--- src/rtl/rom_ctrl_if.sv ---
// rtl/rom_ctrl_if.sv - request/response bus between a read master and rom_ctrl
//
// Purpose: bundles the byte-addressed request channel and the read response
// channel. Both channels use valid/ready handshakes.
// Signals:
//   req_valid / req_ready / req_addr        request channel, master -> slave
//   rsp_valid / rsp_ready / rsp_rdata / rsp_err  response channel, slave -> master
// Modports: master (issues requests, consumes responses), slave (rom_ctrl).

interface rom_ctrl_if #(
   parameter int BUS_AW     = 32,
   parameter int DATA_WIDTH = 32
);
   logic                  req_valid;
   logic                  req_ready;
   logic [BUS_AW-1:0]     req_addr;
   logic                  rsp_valid;
   logic                  rsp_ready;
   logic [DATA_WIDTH-1:0] rsp_rdata;
   logic                  rsp_err;

   modport master (
      output req_valid, req_addr, rsp_ready,
      input  req_ready, rsp_valid, rsp_rdata, rsp_err
   );

   modport slave (
      input  req_valid, req_addr, rsp_ready,
      output req_ready, rsp_valid, rsp_rdata, rsp_err
   );
endinterface

--- src/rtl/rom_ctrl.sv ---
// rtl/rom_ctrl.sv - bus front end for a synchronous single-port ROM
//
// Purpose: accepts byte-addressed read requests, converts them to ROM word
// addresses, tracks the ROM's one-cycle read latency and returns data through
// a 2-entry response buffer so backpressure never loses ROM data. Misaligned
// and out-of-range requests return rdata=0 with err=1, in request order.
// Ports:
//   clk_i        clock
//   rst_ni       synchronous active-low reset
//   bus          rom_ctrl_if slave: request and response channels
//   rom_addr_o   word address to the ROM, combinational from bus.req_addr
//   rom_rdata_i  ROM read data, valid one cycle after the address is sampled

module rom_ctrl #(
   parameter int                ADDR_WIDTH = 16,
   parameter int                DATA_WIDTH = 32,
   parameter longint unsigned   MEM_DEPTH  = 64'd1 << ADDR_WIDTH,
   parameter int                BUS_AW     = 32,
   parameter logic [BUS_AW-1:0] BASE_ADDR  = '0
) (
   input  logic                  clk_i,
   input  logic                  rst_ni,
   rom_ctrl_if.slave             bus,
   output logic [ADDR_WIDTH-1:0] rom_addr_o,
   input  logic [DATA_WIDTH-1:0] rom_rdata_i
);

   logic [BUS_AW-1:0]     off;
   logic [BUS_AW-1:0]     word_idx;
   logic                  req_err;
   logic                  accept;
   logic                  push;
   logic                  pop;
   logic [1:0]            level;
   logic [DATA_WIDTH-1:0] push_data;

   // Request in flight to the ROM (accepted last cycle) and its error flag.
   logic                  inflight;
   logic                  infl_err;

   // Two-entry response buffer: head drives the response outputs directly,
   // tail holds the second entry.
   logic                  head_valid;
   logic [DATA_WIDTH-1:0] head_data;
   logic                  head_err;
   logic                  tail_valid;
   logic [DATA_WIDTH-1:0] tail_data;
   logic                  tail_err;

   assign off        = bus.req_addr - BASE_ADDR;
   assign word_idx   = off >> 2;
   assign rom_addr_o = off[ADDR_WIDTH+1:2];

   assign req_err = (bus.req_addr[1:0] != 2'b00)
                 || (bus.req_addr < BASE_ADDR)
                 || (64'(word_idx) >= MEM_DEPTH);

   assign pop  = head_valid && bus.rsp_ready;
   assign push = inflight;

   // Slots committed after this cycle; pop implies head_valid so this
   // cannot underflow. Accept only while a slot remains for the new request.
   assign level         = 2'(head_valid) + 2'(tail_valid) + 2'(inflight) - 2'(pop);
   assign bus.req_ready = (level < 2'd2);
   assign accept        = bus.req_valid && bus.req_ready;

   assign push_data = infl_err ? '0 : rom_rdata_i;

   always_ff @(posedge clk_i) begin
      if (!rst_ni) begin
         inflight   <= 1'b0;
         infl_err   <= 1'b0;
         head_valid <= 1'b0;
         head_data  <= '0;
         head_err   <= 1'b0;
         tail_valid <= 1'b0;
         tail_data  <= '0;
         tail_err   <= 1'b0;
      end else begin
         inflight <= accept;
         if (accept) begin
            infl_err <= req_err;
         end

         if (pop) begin
            if (tail_valid) begin
               head_data <= tail_data;
               head_err  <= tail_err;
               if (push) begin
                  tail_data <= push_data;
                  tail_err  <= infl_err;
               end else begin
                  tail_valid <= 1'b0;
               end
            end else if (push) begin
               head_data <= push_data;
               head_err  <= infl_err;
            end else begin
               // Data/err deliberately left holding the popped value.
               head_valid <= 1'b0;
            end
         end else if (push) begin
            if (!head_valid) begin
               head_valid <= 1'b1;
               head_data  <= push_data;
               head_err   <= infl_err;
            end else begin
               tail_valid <= 1'b1;
               tail_data  <= push_data;
               tail_err   <= infl_err;
            end
         end
      end
   end

   assign bus.rsp_valid = head_valid;
   assign bus.rsp_rdata = head_data;
   assign bus.rsp_err   = head_err;

endmodule
--- src/flat_wrapper.sv ---
// flat-port wrapper written by rule: the top's interface ports become plain ports
module rom_ctrl_flat 
#(
   parameter int                ADDR_WIDTH = 16,
   parameter int                DATA_WIDTH = 32,
   parameter longint unsigned   MEM_DEPTH  = 64'd1 << ADDR_WIDTH,
   parameter int                BUS_AW     = 32,
   parameter logic [BUS_AW-1:0] BASE_ADDR  = '0
)
  (clk_i, rst_ni, rom_addr_o, rom_rdata_i, bus_req_valid, bus_req_addr, bus_rsp_ready, bus_req_ready, bus_rsp_valid, bus_rsp_rdata, bus_rsp_err);
  rom_ctrl_if #(.BUS_AW(BUS_AW), .DATA_WIDTH(DATA_WIDTH)) bus_i ();
  input  logic clk_i;
  input  logic rst_ni;
  output logic [ADDR_WIDTH-1:0] rom_addr_o;
  input  logic [DATA_WIDTH-1:0] rom_rdata_i;
  input wire logic [$bits(bus_i.req_valid)-1:0] bus_req_valid;
  input wire logic [$bits(bus_i.req_addr)-1:0] bus_req_addr;
  input wire logic [$bits(bus_i.rsp_ready)-1:0] bus_rsp_ready;
  output wire logic [$bits(bus_i.req_ready)-1:0] bus_req_ready;
  output wire logic [$bits(bus_i.rsp_valid)-1:0] bus_rsp_valid;
  output wire logic [$bits(bus_i.rsp_rdata)-1:0] bus_rsp_rdata;
  output wire logic [$bits(bus_i.rsp_err)-1:0] bus_rsp_err;
  assign bus_i.req_valid = bus_req_valid;
  assign bus_i.req_addr = bus_req_addr;
  assign bus_i.rsp_ready = bus_rsp_ready;
  assign bus_req_ready = bus_i.req_ready;
  assign bus_rsp_valid = bus_i.rsp_valid;
  assign bus_rsp_rdata = bus_i.rsp_rdata;
  assign bus_rsp_err = bus_i.rsp_err;
  rom_ctrl #(.ADDR_WIDTH(ADDR_WIDTH), .DATA_WIDTH(DATA_WIDTH), .MEM_DEPTH(MEM_DEPTH), .BUS_AW(BUS_AW), .BASE_ADDR(BASE_ADDR)) u_core (.clk_i(clk_i), .rst_ni(rst_ni), .bus(bus_i), .rom_addr_o(rom_addr_o), .rom_rdata_i(rom_rdata_i));
endmodule
--- config.mk ---
export PLATFORM = asap7
export DESIGN_NAME = rom_ctrl_flat
export DESIGN_NICKNAME = d
export VERILOG_FILES = /design/src/rtl/rom_ctrl_if.sv /design/src/rtl/rom_ctrl.sv /design/src/flat_wrapper.sv
export SDC_FILE = /design/constraint.sdc
export NUM_CORES = 1
export LEC_CHECK = 0
export BUFFER_PORTS_ARGS = -buffer_cell BUFx2_ASAP7_75t_R
export CAP_MARGIN = 0
export CORE_MARGIN = 1.5
export CORE_UTILIZATION = 45
export CORNER = BC
export CTS_CLUSTER_SIZE = 28
export DETAILED_ROUTE_END_ITERATION = 6
export GPL_TIMING_DRIVEN = 0
export PLACE_DENSITY = 0.72
export SLEW_MARGIN = 20
export SYNTH_ARGS = -nofsm -noshare
export SYNTH_HDL_FRONTEND = slang
export SYNTH_SLANG_ARGS = --single-unit
--- constraint.sdc ---
# times in ps, capacitances in fF
create_clock -name clk_i -period 250 [get_ports clk_i]
set_clock_uncertainty 15 [all_clocks]
set_input_delay 25 -clock clk_i [delete_from_list [all_inputs] [get_ports clk_i]]
set_output_delay 25 -clock clk_i [all_outputs]
set_load 0.5 [all_outputs]
==> results of run 1 <==
logic make-up (layout without fill, tap and decap cells):
group	count (synthesis)	after routing	share of synthesized area (%)
AOI/OAI and AO/OA	139	139	26.1
adders and majority gates	1	1	0.257
and+or+nand+nor	111	111	19.3
DFF	70	70	40.0
buffers and inverters	123	311	14.4
final cells by class:
class | instances | area share (%)
clock inverter | 1 | 0.108
timing repair buffer | 172 | 18.5
multi-input combinational | 251 | 34.4
inverter | 70 | 4.52
sequential | 70 | 30.1
buffer | 53 | 6.32
clock buffer | 15 | 2.73
tap | 78 | 3.35
synthesized netlist by cell type, drive strengths merged:
library cell	count
AO21	99
DFFHQN	70
INV	70
AND3	67
BUF	53
NAND2	36
OA211	34
AOI21	3
OR2	2
OR4	2
OR5	2
AND2	1
AO32	1
MAJ	1
OA21	1
OAI21	1
OR3	1
per-stage QoR:
| step | worst slack (ps) | area (um2) | util, % | hold WS (ps) |
|---|---|---|---|---|
| finish | 37.4 | 67.8 | 60.5 | 5.33 |
| global route | 32.4 | 67.8 | 60.5 | 2.60 |
| CTS | 36.7 | 67.8 | 60.5 | 4.14 |
| detailed placement | 54.5 | 60.8 | 54.2 | 25.0 |
| global placement | 55.0 | 60.8 | 54.2 | 25.1 |
| floorplan | 68.0 | 51.1 | - | 9.46 |
cell usage in the layout (no fill, tap or decap):
master    instances
BUFx4f            4
BUFx2           216
OA21x2            1
DFFHQNx1         70
INVx1            70
OR4x1             2
NAND2x2           1
BUFx6f            5
OA211x2          34
BUFx4             9
BUFx3             4
OR5x1             2
OAI21x1           1
OR2x2             2
AO32x1            1
AND3x1           67
OR3x1             1
INVx3             1
NAND2x1          35
AOI21x1           3
MAJx2             1
AO21x1           99
AND2x2            1
BUFx12            2
flip-flops by register name (all words and copies together), names as in the netlist:
| register | flops |
|---|---|
| u_core.bus.rsp_valid | 1 |
| u_core.inflight | 1 |
| u_core.tail_data | 32 |
| u_core.tail_valid | 1 |
| u_core.infl_err | 1 |
| u_core.bus.rsp_rdata | 32 |
| u_core.tail_err | 1 |
| u_core.bus.rsp_err | 1 |
power by group:
group	switching, mW	leakage [nW]	total [mW]	internal (mW)
clock	0.152	1.54	0.331	0.180
sequential	0.00873	11.4	0.457	0.449
combinational	0.0813	29.2	0.200	0.119
total	0.242	42.2	0.989	0.747
per-layer routing:
layer / share of wire [%] / vias to the layer above
M6: 0 / 0
M1: - / 1832
M4: 12 / 70
M3: 45 / 314
M2: 37 / 2234
M5: 5.9 / 0
M7: 0 / -
worst reg2reg max path: stages (launching register included):
cell and delay, ps:
DFFHQNx1 53, OAI21x1 35, NAND2x2 18, BUFx2 27, AO21x1 21, OA211x2 22
timing repair:
| item | in CTS | in global routing |
|---|---|---|
| hold endpoints to repair | 69 | 0 |
| hold buffers | 70 | 0 |
| setup buffers | 0 | 0 |
worst paths after layout:
check / to / slack, ps / cells past startpoint
worst min-delay path: u_core.bus.rsp_rdata[18] / 5 / 4
worst min register to register: u_core.tail_data[14] / 31 / 2
worst max-delay path: bus_req_ready / 37 / 4
worst max register to register: u_core.bus.rsp_rdata[1] / 58 / 5
==> results by group, run 1 <==
Worst setup path
  – Worst path bufs/invs: 2
  – Crit. Startpoint: u_core.bus.rsp_valid
  – Slowest cell on the critical path: DFFHQNx1
  – Critical path arrival: 173 ps
  – Worst r2r src: u_core.tail_valid
  – Critical Path Sink Type: output port
  – Worst Path Max Fanout: 9
  – Delay-heaviest family, CP: flip-flops
  – Worst Setup Start Kind: flip-flop
  – Critical path cell sequence: OR2x2 -> BUFx6f -> MAJx2 -> BUFx2
  – Worst path required time: around 210 ps
  – Crit path kind: reg -> out
  – Max incr delay on CP: 48 ps

Drt
  – Vias: about 4500
  – Routed wl M4: 153 um
  – DR iter-0 viols: 97
  – Antenna Nets Post-Route: 0
  – DR WL/cell: 1.75 um
  – Via density: 6.27
  – # DRC: 0
  – Drt pass-1 iters: 4
  – WL M3: 558 um
  – Wirelength, routed: about 1.2 mm
  – WL M2: 459 um

Floorplanning
  – Row count: 39
  – Die Span X: about 14 um
  – Die Area: around 190 um2
  – Initial Util: 45.6%
  – Height of the die: 13.7 um
  – I/O pin count: 119
  – Core Region: 112 um2

Layout
  – Fillers: around 620
  – Multi-input logic area: 23.3 um2
  – Nets: 695
  – Proportion of layout cells with a drive suffix above 1: between 40% and 50%
  – Ant. Diodes: 0
  – Fin cells: 710
  – Sequential cell area: 20.4 um2
  – Layout area overhead: 32.8%

Clocking
  – Clk sink count: 70
  – Post-CTS resize count: 0
  – CTS buffer count: 9
  – Worst skew pair latency: roughly 47 ps
  – CTS Root Cell: BUFx4
  – H-tree Lvls: 3
  – CTS tree: built
  – Clock tree buffer depth: 2
  – Clock-pin slew on the worst setup and hold paths: 17 ps

Synth
  – Syn_nets: 512
  – Mapped Area: 51.1 um2
  – Synth top area cells: DFFHQNx1 40%, AO21x1 17%, AND3x1 11%
  – Yosys warning count: 1
  – Post-synthesis cell count: 444
  – Unique masters post-synth: 20
  – Synth area leader: DFFHQNx1
  – Yosys top cell area share: 40.0%
  – Avg Cell Area, Syn: 0.115 um2
  – Sequential element share of the synthesized area: between 30% and 40%
  – FF+latch count, synth: 70

Hold path
  – Hold Path Class: in -> reg
  – Hold_sp: rom_rdata_i[18]

Power
  – Max IR drop VDD: 5.82 mV
  – Pwr Density: approximately 15000 nW/um2
  – Lkg Pwr: 42.2 nW
  – Total power: 989 uW

Timing
  – Final setup viols: 0
  – Min Clock Period, post-route: 213 ps
  – Slew Viols, Final: 0
  – Worst Max-Slew Pin Slew: 52.9 ps
  – RSZ-0062 raised after global routing: false
  – Final hold violations: 0
  – Fin Setup TNS: 0 ps
  – Period utilization: 85.0%
  – Worst slew margin: 83.5%
  – Max Fclk: 4.70 GHz

Placement
  – PortBufs: 102
  – Post-detail-place hpwl: 905 um
  – Cell Count Post-Placement: 624
  – GPL Wtd Cong: 0.522

Global route
  – GR Util M2: between 10% and 20%
  – Gr usage total: 8.22%
  – GRT M3 Usage: between 10% and 20%
  – Busiest layer in global routing: M2
  – Grt M4 use: 3.88%
  – Pin count of the biggest net entering global routing: 12
  – First-pass GRT wire length: 1.94 mm
  – Total grt overflow: 0
  – Vias in the first global route: 4303

Job
  – Number of max-cap violations: 0

Run status
  – Outcome: finished, final reports clean
Note: power is estimated with default switching activity, not from simulation.
==> run 2, diff against run 1 <==
CORE_UTILIZATION = 53   (was 45)
PLACE_DENSITY = 0.82   (was 0.72)
==> results by group, run 2 (synthesis results as in run 1) <==
Drt
  – Wirelength, routed: approximately 1.2 mm
  – Vias: ~4600
  – WL M3: 574 um
  – DR iter-0 viols: 91
  – Via density: about 6.5
  – DR WL/cell: 1.77 um
  – WL M2: 456 um
  – Routed wl M4: 135 um
  – # DRC: 0
  – Antenna Nets Post-Route: 0
  – Drt pass-1 iters: 3

Layout
  – Commonest non-fill, non-tap cell in the layout: BUFx2
  – Ant. Diodes: 0
  – Fin util: just over 70%
  – Fin cells: ~700
  – Most frequent cells in the layout: 228 x BUFx2, 99 x AO21x1, 70 x INVx1, 70 x DFFHQNx1, 67 x AND3x1
  – Finished Cell Area: 67.0 um2
  – Nets: just under 700
  – Layout area overhead: 31.2%
  – Proportion of layout cells with a drive suffix above 1: 44.4%

Clocking
  – CTS Root Cell: BUFx2
  – Worst skew pair latency: 45 ps
  – CTS tree: built
  – H-tree Lvls: 3
  – Clock-pin slew on the worst setup and hold paths: 26 ps
  – Post-CTS resize count: 0
  – Post-CTS Setup Bufs: 0
  – Clk sink count: 70
  – Clock tree buffer depth: 2
  – CTS buffer count: 9

Floorplanning
  – Initial Util: 55.3%
  – I/O pin count: 119
  – Height of the die: between 10 and 15 um
  – Core Region: 92.4 um2
  – Die Area: 164 um2
  – Row count: 35
  – Die Span X: 12.8 um

Global route
  – Vias in the first global route: 4434
  – First-pass GRT wire length: 1.99 mm
  – Gr usage total: 9.17%
  – Total grt overflow: 0
  – Pin count of the biggest net entering global routing: 11

Worst setup path
  – Critical path arrival: 171 ps
  – Worst path required time: 210 ps
  – Worst Setup Start Kind: flip-flop
  – Critical Path Sink Type: output port
  – Worst Path Max Fanout: 9
  – Crit path kind: reg -> out

Timing
  – Fin Setup TNS: 0 ps
  – Period utilization: about 85%
  – Slew Viols, Final: 0
  – Final setup viols: 0
  – Max Fclk: 4.73 GHz
  – Min Clock Period, post-route: 211 ps
  – Final hold violations: 0
  – RSZ-0062 raised after global routing: false
  – Worst slew margin: 83.0%
  – Worst Max-Slew Pin Slew: 54.5 ps

Power
  – Psw: 234 uW
  – Sw Share: between 20% and 30%
  – Int Pwr: 675 uW
  – Total power: 908 uW
  – Lkg Pwr: 41.6 nW
  – Max IR drop VDD: 4.21 mV
  – Comb power frac: 22.1%
  – Reg power frac: around half
  – Clock power share: between 20% and 30%
  – Pwr Density: 13600 nW/um2

Placement
  – Cell Count Post-Placement: about 600
  – Placed cell areas: 60.5 um2
  – PortBufs: 102
  – GPL Wtd Cong: 0.535
  – Post-detail-place hpwl: about 900 um

Job
  – Number of max-cap violations: 0

Hold path
  – Hold Path Class: in -> reg

Run status
  – Outcome: finished, final reports clean
run 2: changes by cell type in the layout (fill, tap and decap cells not counted), sizes merged:
cell  previous run  this run
INV             71        70
run 2: power by group through the flow:
| stage | clock network [mW] | registers (mW) | logic (mW) |
|---|---|---|---|
| after floorplan | 0 | 0.471 | 0.120 |
| after global placement | 0 | 0.472 | 0.176 |
| after detailed placement | 0 | 0.472 | 0.177 |
| after CTS | 0.252 | 0.455 | 0.200 |
| after global routing | 0.265 | 0.457 | 0.211 |
| final | 0.252 | 0.455 | 0.201 |
run 2: final timing paths:
path	cells past startpoint	slack, ps	start	endpoint
max	4	39	u_core.bus.rsp_valid	bus_req_ready
min	4	5	rom_rdata_i[10]	u_core.bus.rsp_rdata[10]
max reg2reg	5	55	u_core.inflight	u_core.bus.rsp_rdata[1]
min reg2reg	2	31	u_core.tail_data[30]	u_core.tail_data[30]
run 2: worst max-delay path, stage by stage, from the launching register on:
cell      delay, ps
DFFHQNx1         49
OR2x2            22
BUFx6f           15
MAJx2            24
BUFx2            15
run 2: layout make-up:
| cell class | count | area, um2 |
|---|---|---|
| fill | 495 | 25.4 |
| multi-input combinational | 251 | 23.3 |
| sequential | 70 | 20.4 |
| timing repair buffer | 172 | 12.5 |
| buffer | 53 | 4.29 |
| inverter | 70 | 3.06 |
| tap | 70 | 2.04 |
| clock buffer | 15 | 1.34 |
run 2: what timing repair did:
| action | in CTS | in global routing |
|---|---|---|
| endpoints found under the hold margin | 69 | 4 |
| endpoints found under the setup margin | 0 | 0 |
| hold buffers | 66 | 4 |
run 2: metrics by stage:
| stage | setup WS [ps] | hold WS (ps) |
|---|---|---|
| 3_5_place_dp | 53.2 | 25.4 |
| 4_1_cts | 38.1 | 0.139 |
| 6_report | 38.6 | 4.98 |
| 2_1_floorplan | 68.0 | 9.46 |
| 5_1_grt | 33.8 | 2.80 |
| 3_3_place_gp | 55.8 | 25.2 |
run 2: per-layer routing:
metal / up-vias / part of all wire (%) / track usage (%)
M7: - / 0 / 0
M6: 0 / 0 / 0
M5: 2 / 6.0 / 3.88
M4: 84 / 11 / 3.24
M3: 310 / 46 / 18.3
M2: 2335 / 37 / 19.3
M1: 1831 / - / -
==> run 3, diff against run 2 <==
CORE_UTILIZATION = 48   (was 53)
PLACE_DENSITY = 0.78   (was 0.82)
clock period = 190 ps   (was 250 ps; I/O delays follow)
==> results by group, run 3 (synthesis results as in run 1) <==
Clocking
  – H-tree Lvls: 3
  – Clk sink count: 70
  – CTS Root Cell: BUFx2
  – CTS buffer count: 9
  – Clock tree buffer depth: 2
  – CTS tree: built
  – Clock-pin slew on the worst setup and hold paths: 26 ps
  – Worst skew pair latency: roughly 47 ps

Floorplanning
  – Initial Util: around half
  – Die Area: 177 um2
  – I/O pin count: 119
  – Height of the die: 13.3 um
  – Row count: 37
  – Core Region: 102 um2
  – Die Span X: 13.3 um

Drt
  – Via density: 6.35
  – DR WL/cell: 1.79 um
  – Antenna Nets Post-Route: 0
  – Wirelength, routed: 1.27 mm
  – Vias: 4518
  – Routed wl M4: 131 um
  – WL M3: 591 um
  – Top Layer Used: M5
  – # DRC: 0
  – WL M2: 456 um
  – DR iter-0 viols: between 100 and 150
  – Drt pass-1 iters: 4

Timing
  – RSZ-0062 raised after global routing: true
  – Max Fclk: 5.23 GHz
  – Worst slew margin: 85.4%
  – Min Clock Period, post-route: 191 ps
  – Final hold violations: 0
  – Slew Viols, Final: 0
  – Final setup viols: 4
  – Worst Max-Slew Pin Slew: 46.7 ps
  – Period utilization: 101%
  – Fin Setup TNS: -2.10 ps
  – Setup ws final: -1.08 ps

Worst setup path
  – Critical Path Sink Type: flip-flop
  – Worst Path Max Fanout: 10
  – Worst Setup Start Kind: flip-flop
  – Reg2reg end: u_core.tail_data[18]
  – Crit path kind: reg -> reg
  – CP endpoint: u_core.tail_data[18]
  – Cells on worst reg2reg path: 7
  – Worst r2r src: u_core.bus.rsp_valid
  – Critical path arrival: approximately 220 ps
  – Worst path required time: 214 ps
  – Crit. Startpoint: u_core.bus.rsp_valid
  – Reg-to-reg setup timing slack: -1 ps

Layout
  – Nets: 703
  – Multi-input logic area: 23.5 um2
  – Commonest non-fill, non-tap cell in the layout: BUFx2
  – Proportion of layout cells with a drive suffix above 1: a little under half
  – Layout area overhead: 35.5%
  – Fillers: 604
  – Most frequent cells in the layout: 224 x BUFx2, 99 x AO21x1, 70 x INVx1, 69 x DFFHQNx1, 66 x AND3x1
  – Sequential cell area: 20.4 um2
  – Ant. Diodes: 0

Global route
  – Vias in the first global route: 4354
  – Gr usage total: under 10%
  – Total grt overflow: 0
  – First-pass GRT wire length: 2.00 mm
  – Pin count of the biggest net entering global routing: 12

Power
  – Pwr Density: 19600 nW/um2
  – Max IR drop VDD: 8.30 mV
  – Lkg Pwr: about 45 nW
  – Reg power frac: 44.1%
  – Comb power frac: 20.0%
  – Clock power share: 35.9%
  – Sw Share: 23.7%
  – Int Pwr: 1.04 mW
  – Psw: between 300 and 400 uW

Run status
  – Outcome: complete, but fails checks
  – Failing checks: setup timing

Hold path
  – Hold Path Class: in -> reg
  – Hold depth: 5

Placement
  – Post-detail-place hpwl: 903 um
  – PortBufs: ~100
  – Place WS: -4.72 ps
  – GPL Wtd Cong: 0.515

Job
  – Number of max-cap violations: 0
## run 3: cell count changes in the layout (fill, tap and decap cells not counted), moves of 2 or more
cell / previous run / this run
NAND2x2: 1 / 3
BUFx6f: 5 / 2
NAND2x1: 35 / 33
BUFx12f: 0 / 3
BUFx24: 0 / 2
BUFx2: 228 / 224
BUFx3: 4 / 13
## run 3: final cells by class
type,count,area share (%)
multi-input cells,251,34.0
flip-flops and latches,70,29.5
repair buffers,181,19.2
plain buffers,52,6.64
inverters,70,4.43
well taps,74,3.12
clock buffers,14,3.06
## run 3: routing by layer
metal | global-route usage, % | vias to the layer above
M1 | - | 1846
M2 | 17.7 | 2262
M3 | 16.6 | 326
M4 | 2.95 | 84
M5 | 4.81 | 0
M6 | 0 | 0
M7 | 0 | -
## run 3: worst min path at each step
| stage | slack [ps] | startpoint | end |
|---|---|---|---|
| CTS | 0.4 | bus_rsp_ready | u_core.bus.rsp_valid |
| detailed placement | 19 | bus_req_valid | u_core.inflight |
| global route | 0.2 | rom_rdata_i[17] | u_core.tail_data[17] |
| finish | 2 | rom_rdata_i[17] | u_core.tail_data[17] |
| floorplan | 3 | bus_req_valid | u_core.inflight |
| global placement | 19 | bus_req_valid | u_core.inflight |
## run 3: power by group through the flow
| stage | logic [mW] | clock network, mW | registers [mW] |
|---|---|---|---|
| global route | 0.285 | 0.507 | 0.600 |
| floorplan | 0.157 | 0 | 0.620 |
| CTS | 0.269 | 0.487 | 0.599 |
| finish | 0.271 | 0.486 | 0.599 |
| global placement | 0.231 | 0 | 0.621 |
| detailed placement | 0.233 | 0 | 0.621 |
## run 3: stage by stage
| stage | power (mW) | hold WS, ps | std cells | util [%] | cell area (um2) |
|---|---|---|---|---|---|
| after floorplan | 0.778 | 3.46 | 444 | - | 51.1 |
| after detailed placement | 0.854 | 19.1 | 620 | 59.2 | 60.7 |
| after CTS | 1.35 | 0.425 | 708 | 67.0 | 68.6 |
| after global placement | 0.852 | 19.5 | 620 | 59.2 | 60.7 |
| final | 1.36 | 2.10 | 712 | 67.5 | 69.2 |
| after global routing | 1.39 | 0.188 | 712 | 67.5 | 69.2 |
## run 3: critical path: stages (launching register included)
cell      delay [ps]
DFFHQNx1          43
BUFx3             19
AO21x1            19
OR2x2             21
BUFx6f            18
BUFx12f           16
NAND2x1            9
AND3x1            19
## run 3: repair_timing
item	in CTS	in global routing
setup endpoints to repair	55	57
resized for setup	6	8
setup buffers	4	2
cloned	0	0
hold buffers	71	2
endpoints found under the hold margin	69	2
pin swaps	2	1
